$ cat src/rtl/prefetch_store_buffer.sv
// Store buffer behind the prefetcher: captures prefetcher writes, answers
// store-buffer reads with youngest-match forwarding, and drains to memory in FIFO order.
module prefetch_store_buffer #(
  parameter int DEPTH = 8,
  parameter int AW    = 32,
  parameter int DW    = 32
) (
  input  logic                   clk,
  input  logic                   reset,
  input  logic                   w_en,
  input  logic [AW-1:0]          w_addr,
  input  logic [DW-1:0]          w_data,
  output logic                   full_o,
  output logic                   overflow_o,
  output logic [$clog2(DEPTH):0] count_o,
  input  logic                   rd_req_i,
  input  logic [AW-1:0]          rd_addr_i,
  output logic                   wait_o,
  output logic                   data_ready_o,
  output logic [DW-1:0]          data_o,
  output logic                   hit_o,
  output logic                   drain_valid_o,
  output logic [AW-1:0]          drain_addr_o,
  output logic [DW-1:0]          drain_data_o,
  input  logic                   drain_ack_i
);

  localparam int PW = $clog2(DEPTH);
  localparam int CW = PW + 1;
  localparam logic [CW-1:0] FULL_CNT = CW'(DEPTH);

  typedef enum logic [1:0] {
    S_IDLE,
    S_LOOKUP,
    S_RESP
  } state_t;

  state_t r_state;
  state_t w_state_next;

  logic [AW-1:0] r_mem_addr [DEPTH];
  logic [DW-1:0] r_mem_data [DEPTH];
  logic [PW-1:0] r_head;
  logic [PW-1:0] r_tail;
  logic [CW-1:0] r_count;
  logic          r_overflow;
  logic [AW-1:0] r_rd_addr;
  logic          r_wait;
  logic          r_data_ready;
  logic          r_hit;
  logic [DW-1:0] r_data;

  logic          w_full;
  logic          w_push;
  logic          w_pop;
  logic          w_drain_valid;
  logic          w_hit;
  logic [DW-1:0] w_hit_data;
  logic [PW-1:0] w_idx;

  assign w_full        = (r_count == FULL_CNT);
  assign w_push        = w_en && !w_full;
  // Drain is frozen during LOOKUP so the compared entry set cannot shift.
  assign w_drain_valid = (r_count != '0) && (r_state != S_LOOKUP);
  assign w_pop         = w_drain_valid && drain_ack_i;

  assign full_o        = w_full;
  assign count_o       = r_count;
  assign overflow_o    = r_overflow;
  assign drain_valid_o = w_drain_valid;
  assign drain_addr_o  = r_mem_addr[r_head];
  assign drain_data_o  = r_mem_data[r_head];
  assign wait_o        = r_wait;
  assign data_ready_o  = r_data_ready;
  assign hit_o         = r_hit;
  assign data_o        = r_data;

  // Storage, pointers and occupancy
  always_ff @(posedge clk or posedge reset) begin
    if (reset) begin
      for (int unsigned i = 0; i < DEPTH; i++) begin
        r_mem_addr[i] <= '0;
        r_mem_data[i] <= '0;
      end
      r_head     <= '0;
      r_tail     <= '0;
      r_count    <= '0;
      r_overflow <= 1'b0;
    end else begin
      if (w_push) begin
        r_mem_addr[r_tail] <= w_addr;
        r_mem_data[r_tail] <= w_data;
        r_tail             <= r_tail + 1'b1;
      end
      if (w_en && w_full) begin
        r_overflow <= 1'b1;
      end
      if (w_pop) begin
        r_head <= r_head + 1'b1;
      end
      case ({w_push, w_pop})
        2'b10:   r_count <= r_count + 1'b1;
        2'b01:   r_count <= r_count - 1'b1;
        default: r_count <= r_count;
      endcase
    end
  end

  // Scan oldest to youngest so the last match seen is the youngest.
  always_comb begin
    w_hit      = 1'b0;
    w_hit_data = '0;
    w_idx      = r_head;
    for (int unsigned i = 0; i < DEPTH; i++) begin
      w_idx = r_head + PW'(i);
      if ((CW'(i) < r_count) && (r_mem_addr[w_idx] == r_rd_addr)) begin
        w_hit      = 1'b1;
        w_hit_data = r_mem_data[w_idx];
      end
    end
  end

  always_ff @(posedge clk or posedge reset) begin
    if (reset) begin
      r_state <= S_IDLE;
    end else begin
      r_state <= w_state_next;
    end
  end

  always_comb begin
    w_state_next = r_state;
    case (r_state)
      S_IDLE:   if (rd_req_i) w_state_next = S_LOOKUP;
      S_LOOKUP: w_state_next = S_RESP;
      S_RESP:   w_state_next = S_IDLE;
      default:  w_state_next = S_IDLE;
    endcase
  end

  // Registered read-port outputs
  always_ff @(posedge clk or posedge reset) begin
    if (reset) begin
      r_rd_addr    <= '0;
      r_wait       <= 1'b0;
      r_data_ready <= 1'b0;
      r_hit        <= 1'b0;
      r_data       <= '0;
    end else begin
      r_wait       <= (w_state_next == S_LOOKUP);
      r_data_ready <= (w_state_next == S_RESP);
      if ((r_state == S_IDLE) && rd_req_i) begin
        r_rd_addr <= rd_addr_i;
      end
      if (r_state == S_LOOKUP) begin
        r_hit  <= w_hit;
        r_data <= w_hit_data;
      end else if (r_state == S_RESP) begin
        r_hit  <= 1'b0;
        r_data <= '0;
      end
    end
  end

endmodule

$ cat config.mk
export PLATFORM = ihp-sg13g2
export DESIGN_NAME = prefetch_store_buffer
export DESIGN_NICKNAME = d
export VERILOG_FILES = /design/src/rtl/prefetch_store_buffer.sv
export SDC_FILE = /design/constraint.sdc
export NUM_CORES = 2
export LEC_CHECK = 0
export ABC_AREA = 1
export BUFFER_PORTS_ARGS = -buffer_cell sg13g2_buf_1
export CAP_MARGIN = 0
export CORE_MARGIN = 18
export CORE_UTILIZATION = 44
export CTS_CLUSTER_DIAMETER = 40
export DETAILED_ROUTE_END_ITERATION = 16
export PLACE_DENSITY = 0.56
export SLEW_MARGIN = 10
export SYNTH_ARGS = -nofsm -noshare
export SYNTH_HDL_FRONTEND = slang
export SYNTH_SLANG_ARGS = --single-unit
$ cat constraint.sdc
create_clock -name clk -period 17.8 [get_ports clk]
set_input_delay 1.78 -clock clk [delete_from_list [all_inputs] [get_ports clk]]
set_output_delay 1.78 -clock clk [all_outputs]
set_load 0.01 [all_outputs]
# Yosys cells after proc, flatten, opt, wreduce, memory -nomap -nowiden
# Index checks and enable logic that the tools add are counted.
# word_totals
reg_bits	592
output_inout_bits	106
elab_cells	173
# op_classes
add_sub_neg	10
order_cmp	18
n_eq_ne	16
muxes	75
bitwise	9
n_reduce_logical	19
# op_table
operator	count
$bmux W32 S3	16
$mux W32	43
$bwmux W256	2
$eq A32 B32 Y1	8
$demux W32 S3	1
$ge A4 B4 Y1 const B	9
$not A3 Y4	9
$lt A3 B4 Y1 const A	4
$logic_and A1 B1 Y1	14
$add A3 B3 Y3 const B	4
$mux W1	10
$lt A1 B4 Y1 const A	2
$lt A2 B4 Y1 const A	2
$pmux W4 S2	1
$add A3 B1 Y3 const B	2
$add A3 B2 Y3 const B	2
$eq A2 B1 Y1 const B	3
$eq A2 B2 Y1 const B	3
$add A4 B1 Y4 const B	1
$eq A4 B4 Y1 const B	1
$lt A4 B1 Y1 const B	1
$pmux W2 S2	1
$reduce_bool A2 Y1	2
$reduce_bool A4 Y1	1
5 further kinds	5

# Depth between registers and ports, before layout
# depth
word_depth	15
depth_mapped	31
ltp_nobuf	26

# Worst setup path after synthesis
# Ideal clock, no wire load.
# synth_timing
path_type	reg-to-output
from	register r_head[0]
to	output drain_data_o[15]
arrival_time_ns	1.362
required_time_ns	16.020
setup_slack_ns	14.658
stages_incl_launch_ff	15
path_cell_list	dfrbpq_1 > buf_16 > buf_16 > buf_16 > buf_16 > buf_16 > buf_8 > buf_2 > buf_4 > buf_2 > o21ai_1 > nor2_1 > a21oi_1 > nand2_1 > o21ai_1
# synth_between
elab_chain_len	4
# synth_lines
element	line	rtl
start: declaration	43	logic [PW-1:0] r_head;
start signal: assignment	99	r_head <= r_head + 1'b1;
$not A3 Y4 (not written as such)	72	assign drain_data_o = r_mem_data[r_head];
$bmux W32 S3	72	
$mux W32 (not written as such) (2 in a row)	72	
end: declaration	24	output logic [DW-1:0] drain_data_o,
# No other way between the ends. The select of a mux whose other input is x is not followed.

# Worst setup path after layout
# layout_timing
from	register r_head[0]
to	output drain_addr_o[6]
# layout_between
elab_chain_len	4
# layout_lines
element	line	rtl
$not A3 Y4 (not written as such)	71	assign drain_addr_o = r_mem_addr[r_head];
$bmux W32 S3	71	
$mux W32 (not written as such) (2 in a row)	71	
end: declaration	23	output logic [AW-1:0] drain_addr_o,
# No other way between the ends. The select of a mux whose other input is x is not followed.

==> metrics.txt <==
Hold EP=r_mem_data[113]; Syn Inst Count=between 8000 and 9000; # IOs=a little over 200; R2R cell count=34; Yosys cell types=37; RSZ-0062 raised after global routing=false; max cap viols=0; Final Max Tran Viols=0; critical-path maximum fanout=8; # DRC=0; Critical Path Most Common Cell=buf_1; Peak Freq=around 200 MHz; most frequent cell after synthesis=nand2_1; commonest cells in the netlist=nand2_1 (2621), o21ai_1 (1253), nand3_1 (632), nor2_1 (623), dfrbpq_1 (590); initial antenna violation count=0; reg2reg setup slack=12.92 ns; clk_skew=0.0208 ns; number of global-route vias before repair=roughly 55000; Metal3 wire length=around 160000 um; clk buf depth=4; Syn. warnings=1; post_cts resized=0; Syn Area/Cell=11.5 um^2; ANT cells=0; WP data arrival=between 3 and 4 ns; Post-Route Setup TNS=0 ns; period utilization=approximately 29%; CP endpoint kind=output pin; die area=~250000 um^2; clock sink total=between 500 and 600; CTS Buf Count=176; final worst setup slack=roughly 13 ns; layout cell share with drive strength beyond 1=between 4 and 5%; hold_sp=r_mem_data[113]; Worst Tran Pin Value=around 0.64 ns; area growth from synthesis to layout=9.97%; Clock H-tree levels=5; Area contributors post-synth=dfrbpq_1 (31%), nand2_1 (20%), o21ai_1 (12%), nand3_1 (6.1%), nor2_1 (4.8%); RePlAce Congestion=0.658; Initial DRC Count=between 4000 and 5000; GR Util Metal4=approximately 1.1%; critical path class=reg -> out; worst r2r dst=data_o[14]; Die X-Extent=between 400 and 500 um; flops & latches, synth=590; count of final setup violators=0; Metal2 GRT Util=around 30%; site row count=121; syn_nets=between 8000 and 9000; Final Critical Period=5.10 ns; clk root buf=buf_16; worst slack, placed=around 13 ns; routed via count=~57000; Routed WL=~300000 um; Post-Syn Area=between 90000 and 100000 um^2; Metal4 WL=around 19000 um; prevailing post-synth register cell=dfrbpq_1; Buffers on Ports=206; total gr overflow=0; GR Layer Usage Metal3=slightly below 30%; final hold vios=0; core area=about 210000 um^2; area leader, netlist=dfrbpq_1; Skew-Pair Late Insertion Delay=approximately 0.42 ns; reg-to-reg startpoint=r_head[0]; crit-path cells=buf_1 -> buf_1 -> buf_1 -> buf_1 -> buf_1 -> buf_1 -> buf_1 -> buf_1 -> buf_1 -> buf_1 -> nand2_1 -> nand3_1 -> nand2_1 -> inv_1 -> nand2_1 -> nand2_1 -> buf_1; clk slew on worst S/H paths=around 0.02 ns; Final HPWL DP=251000 um; largest net degree at the start of global routing=17; CP max-delay cell=buf_1; Die Y=between 400 and 500 um; Final Core Density=around half; post-CTS setup buffers=0; Routed WL per cell=33.6 um; post-route ant nets=0; Hold Buf Count CTS=0; Vias/cell=6.44; final hold slack=between 0.2 and 0.3 ns; sequential share of the synthesized area=30.9%; CP required=~16 ns; Fillers=between 10000 and 15000; Layout Nets=a little under 9000; Synth top area share=just over 30%; gr busiest metal=Metal2; aggregate global-route resource usage=around 15%; Well Taps=0; global-route wire length before repair=424000 um; CTS tree=built; Max-slew headroom=74.5%; crit path launch type=flop; drt pass-1 iters=6; Hold Path Stages=2; Metal2 WL=between 100000 and 150000 um; Initial Util=between 40 and 50%; Min-Delay Path Class=reg -> reg; status=finished, violations left; pins over their fanout limit=1; slowest stage delay, CP=0.29 ns; failing checks=max-fanout violations
-- sequential cells by signal, indices dropped and copies added, names as in the netlist --
| signal | count |
|---|---|
| count_o | 4 |
| data_o | 32 |
| data_ready_o | 1 |
| hit_o | 1 |
| overflow_o | 1 |
| r_head | 3 |
| r_mem_addr | 256 |
| r_mem_data | 256 |
| r_rd_addr | 32 |
| r_state | 1 |
| r_tail | 3 |
-- worst max-delay path, delay by kind of cell (launching register included) --
kind                   cells  cell delay (ns)
and+or+nand+nor            5             0.44
DFF                        1             0.23
buffers and inverters     12             2.24
-- area by class of cell --
cell class	count	area, um^2	area share [%]
multi-input cells	6432	53900	52.4
clock inverters	57	421	0.409
repair buffers	1104	8010	7.79
clock buffers	207	8950	8.71
flip-flops and latches	590	28900	28.1
inverters	474	2610	2.54
-- cell families after synthesis --
| kind of cell | share of synthesized area, % |
|---|---|
| muxes | 0.776 |
| buffers and inverters | 11.4 |
| xor gates and xnor gates | 1.32 |
| and+or+nand+nor | 39.5 |
| DFF | 30.9 |
| AOI/OAI and AO/OA | 16.1 |
-- through the flow --
| stage | area, um^2 | std cells |
|---|---|---|
| after detailed placement | 93500 | 8600 |
| final | 103000 | 8864 |
| after floorplan | 93500 | 8111 |
| after global placement | 93500 | 8600 |
| after CTS | 103000 | 8864 |
| after global routing | 103000 | 8864 |
-- metal layers --
layer	vias up	part of all wire (%)
Metal5	-	1.6
Metal4	272	6.2
Metal3	2290	52
Metal2	26400	40
Metal1	28100	-
-- layout by cell type (no fill, tap or decap), types with 83 or more instances in the layout --
cell | netlist | layout
inv_1 | 465 | 487
buf_1 | 294 | 1104
o21ai_1 | 1253 | 1253
nor2b_1 | 122 | 122
nand2_2 | 116 | 116
nor3_1 | 95 | 95
nand2_1 | 2621 | 2621
xnor2_1 | 83 | 83
nand2b_1 | 301 | 301
dfrbpq_1 | 590 | 590
a21oi_1 | 351 | 351
nor2_1 | 623 | 623
nand3_1 | 632 | 632
buf_16 | 25 | 187
-- how the worst max path moves through the flow --
| stage | start | slack, ns | to |
|---|---|---|---|
| floorplan | reset | 5.91 | count_o[0] |
| global placement | r_head[0] | 13.13 | data_o[5] |
| detailed placement | r_head[0] | 13.04 | data_o[14] |
| CTS | r_head[0] | 12.66 | drain_addr_o[6] |
| global route | r_head[0] | 12.32 | drain_addr_o[6] |
| finish | r_head[0] | 12.70 | drain_addr_o[6] |
Power is left out: the tool's default activity adds up to more than one toggle a clock period on the data nets, which glitch-free logic cannot reach.
